$ cat src/rtl/mc_pkg.sv
// mc_pkg: shared opcodes, state encoding, datapath select encodings and ALU codes
// for the multi-cycle sequencer; the dispatch helper honours MC_SEQ_MULDIV_EN.
package mc_pkg;

   typedef enum logic [3:0] {
      S_FETCH, S_DECODE, S_EXEC_R, S_EXEC_I, S_MEM_ADDR, S_MEM_RD, S_MEM_WR,
      S_WB_ALU, S_WB_MEM, S_BRANCH, S_JUMP, S_MD_START, S_MD_WAIT, S_TRAP
   } state_t;

   localparam logic [5:0] OP_RTYPE = 6'h00;
   localparam logic [5:0] OP_IMM_A = 6'h01;
   localparam logic [5:0] OP_IMM_B = 6'h07;
   localparam logic [5:0] OP_LW    = 6'h04;
   localparam logic [5:0] OP_SW    = 6'h05;
   localparam logic [5:0] OP_BEQ   = 6'h06;
   localparam logic [5:0] OP_BR_LO = 6'h08;
   localparam logic [5:0] OP_BR_HI = 6'h0D;
   localparam logic [5:0] OP_J     = 6'h0E;
   localparam logic [5:0] OP_IMUL  = 6'h0F;
   localparam logic [5:0] OP_DIVI  = 6'h10;

   localparam logic [1:0] B_REG   = 2'd0;
   localparam logic [1:0] B_FOUR  = 2'd1;
   localparam logic [1:0] B_IMM   = 2'd2;
   localparam logic [1:0] B_SHIMM = 2'd3;

   localparam logic [1:0] PC_ALU    = 2'd0;
   localparam logic [1:0] PC_ALUOUT = 2'd1;
   localparam logic [1:0] PC_JUMP   = 2'd2;

   localparam logic [5:0] ALU_ADD  = 6'd0;
   localparam logic [5:0] ALU_SUB  = 6'd1;
   localparam logic [5:0] ALU_IMM  = 6'd2;
   localparam logic [5:0] ALU_ADDR = 6'd3;
   localparam logic [5:0] ALU_BR8  = 6'd8;
   localparam logic [5:0] ALU_BR9  = 6'd9;
   localparam logic [5:0] ALU_BR10 = 6'd10;
   localparam logic [5:0] ALU_BR11 = 6'd11;
   localparam logic [5:0] ALU_BR12 = 6'd12;
   localparam logic [5:0] ALU_BR13 = 6'd13;
   localparam logic [5:0] ALU_JUMP = 6'd14;
   localparam logic [5:0] ALU_PASS = 6'd15;

   function automatic state_t decode_next(input logic [5:0] op);
      if (op == OP_RTYPE) return S_EXEC_R;
      if (op inside {OP_IMM_A, OP_IMM_B}) return S_EXEC_I;
      if (op inside {OP_LW, OP_SW}) return S_MEM_ADDR;
      if (op inside {OP_BEQ, [OP_BR_LO:OP_BR_HI]}) return S_BRANCH;
      if (op == OP_J) return S_JUMP;
`ifdef MC_SEQ_MULDIV_EN
      if (op inside {OP_IMUL, OP_DIVI}) return S_MD_START;
`endif
      return S_TRAP;
   endfunction

endpackage

$ cat src/rtl/mc_md_timer.sv
// mc_md_timer: counts MD_WAIT cycles and flags the last permitted one.
module mc_md_timer
   import mc_pkg::*;
#(
   parameter int MD_TIMEOUT = 64
) (
   input  logic clk,
   input  logic rst,
   input  logic i_clear,
   input  logic i_inc,
   output logic o_last
);

   localparam int W = (MD_TIMEOUT > 1) ? $clog2(MD_TIMEOUT) : 1;

   logic [W-1:0] r_cnt;

   always_ff @(posedge clk) begin
      if (rst || i_clear) r_cnt <= '0;
      else if (i_inc) r_cnt <= r_cnt + W'(1);
   end

   assign o_last = (r_cnt == W'(MD_TIMEOUT - 1));

endmodule

$ cat src/rtl/mc_sequencer.sv
// mc_sequencer: multi-cycle CPU control FSM with outputs decoded from state and opcode.
// Optional mul/div sequencing (MD_START/MD_WAIT, timeout counter) under MC_SEQ_MULDIV_EN.
module mc_sequencer
   import mc_pkg::*;
#(
   parameter int MD_TIMEOUT = 64
) (
   input  logic       clk,
   input  logic       rst,
   input  logic [5:0] opcode,
   input  logic       mem_ready,
   input  logic       md_done,
   output logic       pc_write,
   output logic       pc_write_cond,
   output logic       ir_write,
   output logic       iord,
   output logic       mem_read,
   output logic       mem_write,
   output logic       reg_write,
   output logic       reg_dst,
   output logic       mem_to_reg,
   output logic       alu_src_a,
   output logic [1:0] alu_src_b,
   output logic [1:0] pc_src,
   output logic [5:0] alu_op,
   output logic       md_start,
   output logic       md_op,
   output logic       illegal,
   output logic [3:0] state
);

   state_t r_state;

`ifdef MC_SEQ_MULDIV_EN
   logic w_md_last;

   mc_md_timer #(.MD_TIMEOUT(MD_TIMEOUT)) u_timer (
      .clk     (clk),
      .rst     (rst),
      .i_clear (r_state == S_MD_START),
      .i_inc   (r_state == S_MD_WAIT),
      .o_last  (w_md_last)
   );
`endif

   always_ff @(posedge clk) begin
      if (rst) r_state <= S_FETCH;
      else begin
         case (r_state)
            S_FETCH:    if (mem_ready) r_state <= S_DECODE;
            S_DECODE:   r_state <= decode_next(opcode);
            S_EXEC_R:   r_state <= S_WB_ALU;
            S_EXEC_I:   r_state <= S_WB_ALU;
            S_MEM_ADDR: r_state <= (opcode == OP_LW) ? S_MEM_RD : S_MEM_WR;
            S_MEM_RD:   if (mem_ready) r_state <= S_WB_MEM;
            S_MEM_WR:   if (mem_ready) r_state <= S_FETCH;
            S_WB_ALU:   r_state <= S_FETCH;
            S_WB_MEM:   r_state <= S_FETCH;
            S_BRANCH:   r_state <= S_FETCH;
            S_JUMP:     r_state <= S_FETCH;
`ifdef MC_SEQ_MULDIV_EN
            S_MD_START: r_state <= S_MD_WAIT;
            // a result on the final count wins over the timeout
            S_MD_WAIT:  r_state <= md_done ? S_WB_ALU : (w_md_last ? S_TRAP : S_MD_WAIT);
`endif
            default:    r_state <= S_TRAP;
         endcase
      end
   end

   always_comb begin
      pc_write      = 1'b0;
      pc_write_cond = 1'b0;
      ir_write      = 1'b0;
      iord          = 1'b0;
      mem_read      = 1'b0;
      mem_write     = 1'b0;
      reg_write     = 1'b0;
      reg_dst       = 1'b0;
      mem_to_reg    = 1'b0;
      alu_src_a     = 1'b0;
      alu_src_b     = B_REG;
      pc_src        = PC_ALU;
      alu_op        = ALU_ADD;
      md_start      = 1'b0;
      md_op         = 1'b0;
      case (r_state)
         S_FETCH: begin
            mem_read  = 1'b1;
            alu_src_b = B_FOUR;
            ir_write  = mem_ready;
            pc_write  = mem_ready;
         end
         S_DECODE:   alu_src_b = B_SHIMM;
         S_EXEC_R:   alu_src_a = 1'b1;
         S_EXEC_I: begin
            alu_src_a = 1'b1;
            alu_src_b = B_IMM;
            alu_op    = ALU_IMM;
         end
         S_MEM_ADDR: begin
            alu_src_a = 1'b1;
            alu_src_b = B_IMM;
            alu_op    = ALU_ADDR;
         end
         S_MEM_RD: begin
            iord     = 1'b1;
            mem_read = 1'b1;
         end
         S_MEM_WR: begin
            iord      = 1'b1;
            mem_write = 1'b1;
         end
         S_WB_ALU: begin
            reg_write = 1'b1;
            reg_dst   = opcode inside {OP_RTYPE, OP_IMUL, OP_DIVI};
         end
         S_WB_MEM: begin
            reg_write  = 1'b1;
            mem_to_reg = 1'b1;
         end
         S_BRANCH: begin
            pc_write_cond = 1'b1;
            alu_src_a     = 1'b1;
            pc_src        = PC_ALUOUT;
            alu_op        = (opcode == OP_BEQ) ? ALU_SUB : opcode;
         end
         S_JUMP: begin
            pc_write = 1'b1;
            pc_src   = PC_JUMP;
            alu_op   = ALU_JUMP;
         end
`ifdef MC_SEQ_MULDIV_EN
         S_MD_START: begin
            md_start  = 1'b1;
            md_op     = opcode[4];
            alu_src_a = 1'b1;
            alu_src_b = B_IMM;
         end
         S_MD_WAIT:  md_op = opcode[4];
`endif
         default: ;
      endcase
      if (rst) begin
         pc_write      = 1'b0;
         pc_write_cond = 1'b0;
         ir_write      = 1'b0;
         mem_read      = 1'b0;
         mem_write     = 1'b0;
         reg_write     = 1'b0;
         md_start      = 1'b0;
      end
   end

   assign illegal = (r_state == S_TRAP);
   assign state   = r_state;

endmodule
$ cat config.mk
export PLATFORM = ihp-sg13g2
export DESIGN_NAME = mc_sequencer
export DESIGN_NICKNAME = d
export VERILOG_FILES = /design/src/rtl/mc_pkg.sv /design/src/rtl/mc_md_timer.sv /design/src/rtl/mc_sequencer.sv
export SDC_FILE = /design/constraint.sdc
export NUM_CORES = 1
export LEC_CHECK = 0
export ABC_AREA = 1
export ABC_CLOCK_PERIOD_IN_PS = 2450
export BUFFER_PORTS_ARGS = -buffer_cell sg13g2_buf_2
export CAP_MARGIN = 20
export CELL_PAD_IN_SITES_DETAIL_PLACEMENT = 1
export CELL_PAD_IN_SITES_GLOBAL_PLACEMENT = 1
export CORE_AREA = 25 25 88 91
export CTS_BUF_LIST = sg13g2_buf_8 sg13g2_buf_16
export CTS_CLUSTER_SIZE = 4
export DETAILED_ROUTE_END_ITERATION = 10
export DIE_AREA = 0 0 113 116
export GPL_ROUTABILITY_DRIVEN = 0
export PLACE_DENSITY_LB_ADDON = 0.12
export SETUP_SLACK_MARGIN = 0.5
export SYNTH_ARGS = -nofsm -noshare
export SYNTH_HDL_FRONTEND = slang
export SYNTH_HIERARCHICAL = 1
export SYNTH_SLANG_ARGS = --single-unit
$ cat constraint.sdc
create_clock -name clk -period 2.45 [get_ports clk]
set_input_delay 0.1225 -clock clk [delete_from_list [all_inputs] [get_ports clk]]
set_output_delay 0.1225 -clock clk [all_outputs]
set_load 0.1 [all_outputs]
$ cat ihp-sg13g2_excerpts/config.mk
# From ihp-sg13g2/config.mk (excerpt)
# The design's config.mk overrides what is set with ?=.
export DONT_USE_CELLS += \
sg13g2_lgcp_1 \
sg13g2_sighold \
sg13g2_slgcp_1 \
sg13g2_dfrbp_2
export CORE_MARGIN ?= 17.5
export PLACE_DENSITY ?= 0.65
export MIN_ROUTING_LAYER    ?= Metal2
export MAX_ROUTING_LAYER    ?= Metal5
$ cat ihp-sg13g2_excerpts/tech.lef
# From ihp-sg13g2/lef/sg13g2_tech.lef (excerpt)
LAYER Metal1
  TYPE ROUTING ;
  DIRECTION HORIZONTAL ;
  PITCH 0.42 ;
  WIDTH 0.16 ;
END Metal1
LAYER Metal2
  TYPE ROUTING ;
  DIRECTION VERTICAL ;
  PITCH 0.48 ;
  WIDTH 0.20 ;
END Metal2
LAYER Metal3
  TYPE ROUTING ;
  DIRECTION HORIZONTAL ;
  PITCH 0.42 ;
  WIDTH 0.20 ;
END Metal3
LAYER Metal4
  TYPE ROUTING ;
  DIRECTION VERTICAL ;
  PITCH 0.48 ;
  WIDTH 0.20 ;
END Metal4
LAYER Metal5
  TYPE ROUTING ;
  DIRECTION HORIZONTAL ;
  PITCH 0.42 ;
  WIDTH 0.20 ;
END Metal5
# From ihp-sg13g2/lef/sg13g2_stdcell.lef (excerpt)
SITE CoreSite
  CLASS CORE ;
  SIZE 0.48 BY 3.78 ;
END CoreSite
$ cat ihp-sg13g2_excerpts/setRC.tcl
# From ihp-sg13g2/setRC.tcl (excerpt)
# kohm/um and pF/um, for estimates until the routed wires are extracted.
set_layer_rc -layer Metal2 -resistance 2.53519E-03 -capacitance 1.69121E-04
set_layer_rc -layer Metal3 -resistance 1.54329E-03 -capacitance 1.82832E-04
set_layer_rc -layer Metal4 -resistance 6.31424E-04 -capacitance 1.66454E-04
set_layer_rc -layer Metal5 -resistance 6.84051E-04 -capacitance 8.57431E-05
set_wire_rc -signal -resistance 2.07259E-03 -capacitance 1.73072E-04
set_wire_rc -clock -resistance 2.48603E-03 -capacitance 1.44812E-04
$ cat ihp-sg13g2_excerpts/cells.lib
/* An excerpt, not the whole library; the values are those that the flow read. Cells: for some kinds
   of gate, the type with the most total area after synthesis of run 1. It also covers part of the
   worst setup path after synthesis of run 1. Some of that path's arcs have their delay table, with
   only the index points near the path's slews and loads. Everything else is left out. */
/* ihp-sg13g2/lib/sg13g2_stdcell_typ_1p20V_25C.lib */
library (sg13g2_stdcell_typ_1p20V_25C) {
  delay_model : table_lookup;
  capacitive_load_unit (1,pf);
  leakage_power_unit : "1pW";
  time_unit : "1ns";
  voltage_unit : "1V";
  input_threshold_pct_fall : 50;
  input_threshold_pct_rise : 50;
  nom_temperature : 25;
  nom_voltage : 1.2;
  output_threshold_pct_fall : 50;
  output_threshold_pct_rise : 50;
  slew_lower_threshold_pct_fall : 20;
  slew_lower_threshold_pct_rise : 20;
  slew_upper_threshold_pct_fall : 80;
  slew_upper_threshold_pct_rise : 80;
  operating_conditions (sg13g2_stdcell_typ_1p20V_25C) {
    process : 1;
    temperature : 25;
    voltage : 1.2;
  }
  lu_table_template (TIMING_DELAY_7x7ds1) {
    variable_1 : input_net_transition;
    variable_2 : total_output_net_capacitance;
  }
  cell (sg13g2_a21oi_1) {
    area : 9.072;
    pin (Y) {
      direction : "output";
      function : "!((A1*A2)+B1)";
      timing () {
        related_pin : "A1";
        timing_sense : negative_unate;
        timing_type : combinational;
        cell_rise (TIMING_DELAY_7x7ds1) {
          index_1 ("0.0966, 0.174");
          index_2 ("0.039, 0.0648, 0.108, 0.18");
          values ( \
            "0.301619, 0.450773, 0.700058, 1.11469", \
            "0.33006, 0.479457, 0.728737, 1.14493" \
          );
        }
      }
    }
    pin (A1) {
      direction : "input";
      capacitance : 0.00301392;
      rise_capacitance : 0.00298592;
      fall_capacitance : 0.00304192;
    }
    pin (A2) {
      direction : "input";
      capacitance : 0.00304949;
      rise_capacitance : 0.00309582;
      fall_capacitance : 0.00300316;
    }
    pin (B1) {
      direction : "input";
      capacitance : 0.00287829;
      rise_capacitance : 0.0029488;
      fall_capacitance : 0.00280779;
    }
  }
  cell (sg13g2_dfrbpq_1) {
    area : 48.9888;
    cell_leakage_power : 510.516;
    pin (Q) {
      direction : "output";
      function : "IQ";
      timing () {
        related_pin : "CLK";
        timing_sense : non_unate;
        timing_type : rising_edge;
        cell_rise (TIMING_DELAY_7x7ds1) {
          index_1 ("0.0186, 0.0966");
          index_2 ("0.108, 0.18");
          values ( \
            "0.456284, 0.655461", \
            "0.494267, 0.693571" \
          );
        }
      }
    }
    pin (CLK) {
      direction : "input";
      capacitance : 0.00276968;
      rise_capacitance : 0.00296935;
      fall_capacitance : 0.00253673;
    }
    pin (D) {
      direction : "input";
      capacitance : 0.00141962;
      rise_capacitance : 0.00140953;
      fall_capacitance : 0.00142972;
    }
    pin (RESET_B) {
      direction : "input";
      capacitance : 0.00508666;
      rise_capacitance : 0.00509659;
      fall_capacitance : 0.00507838;
    }
    ff (IQ,IQN) {
      clear : "RESET_B'";
      clocked_on : "CLK";
      next_state : "D";
    }
  }
  cell (sg13g2_inv_1) {
    area : 5.4432;
    cell_leakage_power : 63.0032;
    pin (Y) {
      direction : "output";
      function : "!(A)";
      timing () {
        related_pin : "A";
        timing_sense : negative_unate;
        timing_type : combinational;
        cell_fall (TIMING_DELAY_7x7ds1) {
          index_1 ("0.0966, 0.174, 0.3294, 0.6408, 1.263");
          index_2 ("0.001, 0.0234, 0.039");
          values ( \
            "0.0396842, 0.11785, 0.155482", \
            "0.0504068, 0.151895, 0.196172", \
            "0.0639681, 0.20284, 0.259958", \
            "0.0825663, 0.278092, 0.355484", \
            "0.10692, 0.382434, 0.493138" \
          );
        }
      }
    }
    pin (A) {
      direction : "input";
      capacitance : 0.00286745;
      rise_capacitance : 0.0029192;
      fall_capacitance : 0.00281571;
    }
  }
  cell (sg13g2_nand2_1) {
    area : 7.2576;
    cell_leakage_power : 81.2456;
    pin (Y) {
      direction : "output";
      function : "!(A*B)";
    }
    pin (A) {
      direction : "input";
      capacitance : 0.00288593;
      rise_capacitance : 0.00292764;
      fall_capacitance : 0.00284422;
    }
    pin (B) {
      direction : "input";
      capacitance : 0.00297812;
      rise_capacitance : 0.00309603;
      fall_capacitance : 0.0028602;
    }
  }
  cell (sg13g2_nor2_1) {
    area : 7.2576;
    cell_leakage_power : 82.9235;
    pin (Y) {
      direction : "output";
      function : "!(A+B)";
      timing () {
        related_pin : "B";
        timing_sense : negative_unate;
        timing_type : combinational;
        cell_rise (TIMING_DELAY_7x7ds1) {
          index_1 ("0.0186, 0.0966");
          index_2 ("0.001, 0.0234, 0.039, 0.0648, 0.108");
          values ( \
            "0.0354437, 0.167884, 0.257977, 0.406183, 0.654438", \
            "0.0583183, 0.203188, 0.293381, 0.442158, 0.690831" \
          );
        }
      }
    }
    pin (A) {
      direction : "input";
      capacitance : 0.00304068;
      rise_capacitance : 0.00301218;
      fall_capacitance : 0.00306918;
    }
    pin (B) {
      direction : "input";
      capacitance : 0.00291906;
      rise_capacitance : 0.00299277;
      fall_capacitance : 0.00284534;
    }
  }
}
After elaboration in Yosys (flattened, before gate mapping) --
Cells that the tools add are included.
Storage, ports and cells: bits in registers 4, input bits 10, output and inout port bits 27, word-level logic and storage cells 102
Cells by class: $lt $le $gt $ge 2, equal/unequal tests 22, mux-type cells 62, reductions and logical operators 15
Operator list (number):
- $mux W4 | 15
- $mux W1 | 40
- $pmux W4 S7 | 1
- $eq A6 B3 Y1 const B | 4
- $pmux W6 S4 | 1
- $eq A4 B3 Y1 const B | 4
- $eq A4 B4 Y1 const B | 4
- $eq A6 B4 Y1 const B | 2
- $reduce_or A2 Y1 | 5
- $eq A4 B2 Y1 const B | 2
- $reduce_or A4 Y1 | 2
- $eq A6 B1 Y1 const B | 1
- $eq A6 B5 Y1 const B | 1
- $ge A6 B4 Y1 const B | 1
- $le A6 B4 Y1 const B | 1
- $logic_not A6 Y1 | 1
- $mux W6 | 1
- $ne A2 B2 Y1 const B | 3
- $pmux W2 S3 | 1
- $reduce_bool A2 Y1 | 3
- $eq A4 B1 Y1 const B | 1
- $logic_not A4 Y1 | 1
- $pmux W2 S2 | 1
- $reduce_and A3 Y1 | 1
- 4 further kinds | 4

Depth between registers and ports, before layout --
Gate-level depths: netlist of run 1.
depth after elaboration 28, mapped depth 9, depth with buffers taken out 9

Worst setup path before layout of run 1 --
OpenSTA, ideal clock, no wires.
path kind register to output, start point register r_state[1] (netlist: state[1]), end point output port pc_write, data arrival time 2.273 ns, data required time 2.328 ns, path slack 0.055 ns, cell stages (with the launch flop) 7, path buffers 0, cells stage by stage dfrbpq_1 > inv_1 > nor2_1 > inv_1 > nor2_1 > inv_1 > a21oi_1
Between the ends: cells in the longest elaborated chain, start to end 3, elaborated cells on any way between the ends 4, those cells by class eq/ne: 1; mux: 2; reduce/logical: 1
RTL lines:
- start, declared | RTL line mc_sequencer.sv:32 | state_t r_state;
- start signal, assigned | RTL line mc_sequencer.sv:51 | S_DECODE: r_state <= decode_next(opcode);
- start signal, assigned | RTL line mc_sequencer.sv:54 | S_MEM_ADDR: r_state <= (opcode == OP_LW) ? S_MEM_RD : S_MEM_WR;
- $eq A4 B4 Y1 or $logic_not A4 Y1 (tied branches) | RTL line mc_sequencer.sv:87 | case (r_state)
- $pmux W1 S2 (*) | RTL line mc_sequencer.sv:87
- $mux W1 (*) | RTL line mc_sequencer.sv:144 | if (rst) begin
- end, declared | RTL line mc_sequencer.sv:13 | output logic pc_write,
Mark *: on every way between the ends. The rest lies on a longest branch, timed or not.

Final worst setup path of run 1 --
start point register r_state[0] (netlist: state[0]), end point output port alu_op[2]
Between the ends: cells in the longest elaborated chain, start to end 2, elaborated cells on any way between the ends 5, those cells by class eq/ne: 4; mux: 1
RTL lines:
- $eq A4 B4 Y1 (tied with other cells) | RTL line mc_sequencer.sv:87
- $pmux W6 S4 (*) | RTL line mc_sequencer.sv:87
- end, declared | RTL line mc_sequencer.sv:25 | output logic [5:0] alu_op,
Marks and branches as above.

Use of the excerpt's cells after synthesis of run 1 --
Cells by type:
- dfrbpq_1 | number 4, area 196.0 µm²
- nand2_1 | number 26, area 188.7 µm²
- nor2_1 | number 22, area 159.7 µm²
- inv_1 | number 14, area 76.2 µm²
- a21oi_1 | number 8, area 72.6 µm²
- types not in the excerpt (13) | number 53, area 502.6 µm²
- total | number 127, area 1195.7 µm²

Cell delays on the worst setup path before layout of run 1 --
OpenSTA, ideal clock, no wires.
Launch: path kind register to output, launch clock arrival 0.0000 ns
Arc by arc:
- dfrbpq_1 | arc CLK->Q, edge in and out rise->rise, input transition 0.0000 ns, load 0.1236 pF, arc delay 0.4905 ns
- inv_1 | arc A->Y, edge in and out rise->fall, input transition 0.5052 ns, load 0.0057 pF, arc delay 0.1104 ns
- nor2_1 | arc B->Y, edge in and out fall->rise, input transition 0.0920 ns, load 0.0086 pF, arc delay 0.1059 ns
- inv_1 | arc A->Y, edge in and out rise->fall, input transition 0.1290 ns, load 0.0028 pF, arc delay 0.0514 ns
- nor2_1 | arc B->Y, edge in and out fall->rise, input transition 0.0352 ns, load 0.1029 pF, arc delay 0.6330 ns
- inv_1 | arc A->Y, edge in and out rise->fall, input transition 0.8462 ns, load 0.0122 pF, arc delay 0.2014 ns
- a21oi_1 | arc A1->Y, edge in and out fall->rise, input transition 0.1683 ns, load 0.1000 pF, arc delay 0.6804 ns
At the end point: data arrival time 2.2730 ns, data required time 2.3275 ns, path slack 0.0545 ns

==> results of run 1 <==
## worst min-delay path by stage
stage          startpoint       end  slack, ns  depth (start not counted)
4_1_cts         mem_ready  state[3]       0.28                          4
3_3_place_gp     state[2]  state[2]       0.38                          2
3_5_place_dp     state[2]  state[2]       0.38                          2
6_report        mem_ready  state[3]       0.28                          4
5_1_grt         mem_ready  state[1]       0.31                          4
2_1_floorplan         rst  state[1]       0.26                          3
## per-layer routing
layer | global-route usage | wire, microns
Metal3 | 0.0591 | 1490
Metal4 | 0 | 25
Metal2 | 0.111 | 2290
Metal5 | 0 | 0
## power by group through the flow
| stage | clock, mW | combinational (mW) | sequential [mW] |
|---|---|---|---|
| final | 0.112 | 0.832 | 0.164 |
| after global routing | 0.119 | 0.888 | 0.168 |
| after CTS | 0.114 | 0.843 | 0.165 |
| after detailed placement | 0 | 0.840 | 0.166 |
| after global placement | 0 | 0.832 | 0.165 |
| after floorplan | 0 | 0.586 | 0.247 |
## placed cells by master (no fill, tap or decap)
cell type	count
inv_4	1
a21oi_2	1
nor2_2	10
tielo	2
nor3_1	5
nand3_1	10
tiehi	4
nand2_1	26
nor2b_2	1
nand3b_1	1
inv_2	5
inv_1	13
nor2_1	21
buf_2	33
nand2_2	5
nor2b_1	6
a21oi_1	7
nand2b_2	1
o21ai_1	6
dfrbpq_2	4
buf_8	3
## cells in the mapped netlist, types with 2 or more instances
cell type  instances
buf_1              2
nor3_1             5
nand2_2            5
nor2_1            22
inv_2              4
nand3_1           10
a21oi_1            8
inv_1             14
o21ai_1            6
nor2_2             9
dfrbpq_1           4
nand2_1           26
nor2b_1            7
## final cells by class
| cell class | count | area [sq um] | share of cell area |
|---|---|---|---|
| tie | 6 | 43.5 | 0.0272 |
| sequential | 4 | 203 | 0.127 |
| inverter | 19 | 118 | 0.0736 |
| timing repair buffer | 33 | 299 | 0.187 |
| clock buffer | 3 | 70.8 | 0.0442 |
| multi-input combinational | 100 | 867 | 0.541 |
## kinds of logic after synthesis
group,count (synthesis),share of synthesized area
simple gates,86,0.608
buf+inv,21,0.109
compound gates,14,0.106
flops,4,0.164
other cells,2,0.0121
## critical path: cells and delay by family (launching register included)
family	cells	cell delay, ns
AOI/OAI and AO/OA	1	0.11
DFF	1	0.22
buffers and inverters	3	0.34
and+or+nand+nor	3	0.34
==> results_dict.tcl, run 1 <==
set metrics [dict create \
    std_cell_rows 17 \
    drv_fanout 0 \
    taps 0 \
    synth_cells 127 \
    dp.cells 162 \
    synth_cell_types 18 \
    wl_per_cell_microns 23.0 \
    status "completed" \
    maxSlewHeadroom 0.911 \
    grt.total_usage 0.0413 \
    synth.avg_cell_area_sq_um 9.41 \
    synth_flop_cell "dfrbpq_1" \
    yosysWarnings 3 \
    grt_max_degree 8 \
    drtIter0Drc 26 \
    clock_latency_ns 0.12 \
    cts_buffer_depth 2 \
    grt_pass1_vias 947 \
    cpPeakStageDelay_ns 0.24 \
    portBuffers 33 \
    cts_max_level 1 \
    p_sw_uw 709 \
    io_pins 37 \
    period_minus_slack_ns 1.24 \
    fin_skew_ns 0.000404 \
    dieArea_sq_um 13100 \
    yosysTopAreaCellShare 0.164 \
    yosys_register_bits 4 \
    cp_cell_sequence "inv_2 -> nor2_2 -> inv_2 -> nor2_2 -> nand2_1 -> o21ai_1 -> buf_2" \
    wirelength_microns 3800 \
    timing_hold_violations_final 0 \
    end_kind "output pin" \
    largest_reg_flops 4 \
    p_sw_frac 0.640 \
    syn_to_final_growth_pct 34.0 \
    hold_ws_ns 0.284 \
    setup_tns_ns 0 \
    die_y_microns 116 \
    synth_seq_area_share 0.164 \
    post-route-period-util 0.507 \
    cts_resized 0 \
    pwr-share-comb 0.751 \
    start_util 0.298 \
    crit_start "state[0]" \
    grt_pass1_wl_microns 6090 \
    die_w_microns 113 \
    cap_violations 0 \
    rsz0062_at_grt "no" \
    p_clk_frac 0.101 \
    post-place-ws_ns 1.33 \
    r2r-start "state[0]" \
    finalPower_mw 1.11 \
    final_antenna_net_count 0 \
    vias 848 \
    max-vdd-ir-drop_mv 4.16 \
    path_class "flip-flop to output pin" \
    drive_above_1_share 0.388 \
    remaining_drc_errors 0 \
    nFillCells 353 \
    powerDensity_nw_per_um2 691 \
    clk_pin_slew_ns 0.02 \
    leakagePower_nw 137 \
    power.internal_uw 398 \
    cts_made_buffers 3 \
    slew_viol_final 0 \
    core-area_sq_um 4010 \
    ff2ff_setup_slack_ns 1.51 \
    layout_setup_ws_ns 1.21 \
    antenna_found_initial 0 \
    cts_tree "done" \
    synth_area_leader_cell "dfrbpq_1" \
    share_seq_of_total_power 0.148 \
    reg2reg_to "state[0]" \
    path_max_fanout 6 \
    cts.sinks 4 \
    synth_area_leaders "dfrbpq_1 16%, nand2_1 16%, nor2_1 13%" \
    nets 177 \
    dpl.hpwl_microns 3340 \
    setup_violations 0 \
    endpoint "alu_op[2]" \
    tightest_slew_ns 0.224 \
    startpoint_type "flip-flop" \
    via_per_inst 5.14 \
    critical_path_arrival_ns 1.12 \
    clockRootBuffer "buf_8" \
    postCtsHoldBufs 0 \
    hp-class "input port to flip-flop" \
    reg2reg_depth 7 \
    final-instance-count-excl-fill 165 \
    overflow 0 \
    postCtsSetupBuffers 0 \
    slowest_stage "buf_2" \
    fin_area_sq_um 1600 \
    insertedDiodeCount 0 \
    syn-cell-area_sq_um 1200 \
    max_freq_mhz 806 \
    place_area_sq_um 1530 \
    drtPass1Iterations 4 \
    utilization 0.400 \
    crit_required_ns 2.33 \
]
No activity file was read; power rests on OpenSTA's default activity.
==> run 2: changes to the inputs <==
--- a/config.mk
+++ b/config.mk
@@ -6,16 +6,16 @@
 export NUM_CORES = 1
 export LEC_CHECK = 0
 export ABC_AREA = 1
-export ABC_CLOCK_PERIOD_IN_PS = 2450
+export ABC_CLOCK_PERIOD_IN_PS = 1000
 export BUFFER_PORTS_ARGS = -buffer_cell sg13g2_buf_2
 export CAP_MARGIN = 20
 export CELL_PAD_IN_SITES_DETAIL_PLACEMENT = 1
 export CELL_PAD_IN_SITES_GLOBAL_PLACEMENT = 1
-export CORE_AREA = 25 25 88 91
+export CORE_MARGIN = 25
+export CORE_UTILIZATION = 29
 export CTS_BUF_LIST = sg13g2_buf_8 sg13g2_buf_16
 export CTS_CLUSTER_SIZE = 4
 export DETAILED_ROUTE_END_ITERATION = 10
-export DIE_AREA = 0 0 113 116
 export GPL_ROUTABILITY_DRIVEN = 0
 export PLACE_DENSITY_LB_ADDON = 0.12
 export SETUP_SLACK_MARGIN = 0.5
==> constraint.sdc (replaced) <==
create_clock -name clk -period 1 [get_ports clk]
set_input_delay 0.05 -clock clk [delete_from_list [all_inputs] [get_ports clk]]
set_output_delay 0.05 -clock clk [all_outputs]
set_load 0.1 [all_outputs]
==> run 2 against run 1 <==
  * The run now ends with setup timing unresolved
  * First-iteration DRC count rose to 2.5 times the previous value
  * Clock power rose to 2.6 times the previous value
  * Die area fell by 0.49%
  * Sequential power rose by 140%
  * Power rose to 3.6 times the previous value
  * Hold slack got worse by 0.054 ns
  * Final cell count rose by 26%
  * Combinational power rose to 3.9 times the previous value
  * Clock-buffer cell count did not move
  * Global-route usage rose by 1.9 points
  * Critical endpoint is now alu_op[3]
  * Largest cell class is now buffers
  * Largest power group unchanged
==> results_dict.tcl, run 2 (synthesis gave the netlist of run 1 again) <==
set metrics [dict create \
    status "finished with violations" \
    path_class "flip-flop to output pin" \
    dp.cells 168 \
    clockRootBuffer "buf_8" \
    cpPeakStageDelay_ns 0.20 \
    register_area_sq_um 203 \
    tightest_slew_ns 0.239 \
    grt_max_degree 8 \
    largest_reg_flops 4 \
    period_minus_slack_ns 1.14 \
    post-place-ws_ns 0.0174 \
    final-instance-count-excl-fill 208 \
    drtPass1Iterations 4 \
    vias 1252 \
    fin_skew_ns 0.000285 \
    io_pins 37 \
    post-route-period-util 1.14 \
    cts_buffer_depth 2 \
    cts_made_buffers 3 \
    drtIter0Drc 65 \
    overflow 0 \
    clk_pin_slew_ns 0.02 \
    cts.sinks 4 \
    grt_pass1_vias 1120 \
    cap_violations 0 \
    path_max_fanout 4 \
    dieArea_sq_um 13000 \
    portBuffers 33 \
    std_cell_rows 16 \
    critical_path_buf_inv_count 5 \
    remaining_drc_errors 0 \
    via_per_inst 6.02 \
    end_kind "output pin" \
    syn_to_final_growth_pct 109 \
    startpoint_type "flip-flop" \
    die_y_microns 114 \
    violations "setup timing" \
    hp-class "input port to flip-flop" \
    nets 220 \
    utilization 0.651 \
    antenna_found_initial 0 \
    critical_path_arrival_ns 1.09 \
    powerDensity_nw_per_um2 1590 \
    clock_latency_ns 0.12 \
    timing_hold_violations_final 0 \
    max-vdd-ir-drop_mv 12.2 \
    die_w_microns 114 \
    setup_violations 21 \
    wirelength_microns 6650 \
    slowest_stage "dfrbpq_2" \
    taps 0 \
    finalPower_mw 3.96 \
    leakagePower_nw 86.4 \
    slew_viol_final 0 \
    multi_input_area_sq_um 951 \
    final_cell_mix "33 x buf_1, 24 x buf_8, 19 x nor2_2, 19 x nand2_1, 14 x buf_2" \
    dpl.hpwl_microns 3380 \
    layout_setup_ws_ns -0.140 \
    grt.total_usage 0.0600 \
    hold_ws_ns 0.229 \
    wl_per_cell_microns 32.0 \
    nFillCells 288 \
    postCtsHoldBufs 0 \
    start_util 0.312 \
    layout_commonest_cell "buf_1" \
    drv_fanout 0 \
    insertedDiodeCount 0 \
    rsz0062_at_grt "yes" \
    cp_cell_sequence "inv_2 -> nor2_2 -> inv_2 -> nor2_2 -> buf_2 -> inv_4 -> o21ai_1 -> buf_8" \
    grt_pass1_wl_microns 8320 \
    crit_required_ns 0.95 \
    core-area_sq_um 3830 \
    final_antenna_net_count 0 \
    drive_above_1_share 0.471 \
    max_freq_mhz 877 \
    critPathTopFamily "buffers and inverters" \
    cts_max_level 1 \
    cts_tree "done" \
    maxSlewHeadroom 0.905 \
]
==> run 2: cell count changes in the layout (fill, tap and decap cells not counted), moves of 4 or more <==
| cell | previous run | this run |
|---|---|---|
| nand2_1 | 26 | 19 |
| buf_8 | 3 | 24 |
| buf_16 | 0 | 4 |
| nor2b_2 | 1 | 5 |
| buf_4 | 0 | 4 |
| nor2_2 | 10 | 19 |
| nor2b_1 | 6 | 2 |
| buf_1 | 0 | 33 |
| nand2_2 | 5 | 12 |
| buf_2 | 33 | 14 |
| nor2_1 | 21 | 12 |
==> run 2: final timing paths <==
kind | from | endpoint | slack, ns | cells past startpoint
setup / recovery | state[0] | alu_op[3] | -0.14 | 8
setup reg to reg | state[3] | state[3] | -0.13 | 9
hold reg to reg | state[2] | state[2] | 0.48 | 3
hold / removal | mem_ready | state[3] | 0.23 | 4
==> run 2: per-layer routing <==
metal | up-vias | share of wire | global-route usage | routed length (microns)
Metal1 | 551 | - | - | -
Metal2 | 619 | 0.51 | 0.168 | 3410
Metal3 | 80 | 0.40 | 0.0807 | 2660
Metal4 | 2 | 0.087 | 0.00187 | 577
Metal5 | - | 0.0011 | 0 | 7
==> run 2: through the flow <==
step                TNS (ns)  instance area [sq um]
detailed placement         0                   1730
floorplan              -7.16                   1290
global route           -3.24                   2490
global placement           0                   1730
CTS                  -0.0877                   2360
finish                 -2.04                   2490
==> run 2: power by group <==
part / internal [mW] / total (mW) / switching (mW)
logic: 1.22 / 3.28 / 2.06
registers: 0.324 / 0.387 / 0.0625
clock network: 0.220 / 0.292 / 0.0723
==> run 2: what timing repair did <==
| item | in CTS | in global routing |
|---|---|---|
| setup endpoints to repair | 29 | 29 |
| gates resized for setup | 54 | 7 |
| pin swaps | 23 | 10 |
| gates cloned | 0 | 0 |
| setup buffers | 25 | 12 |
==> run 2: layout make-up <==
class,count,share of cell area
clock buffers,3,0.0284
multi-input cells,100,0.381
tie cells,6,0.0175
repair buffers,76,0.441
inverters,19,0.0502
flip-flops and latches,4,0.0815
==> run 2: worst min-delay path, stage by stage <==
cell and delay [ns]:
buf_2 0.07, nor2_2 0.06, nor2b_1 0.06, a21oi_1 0.06
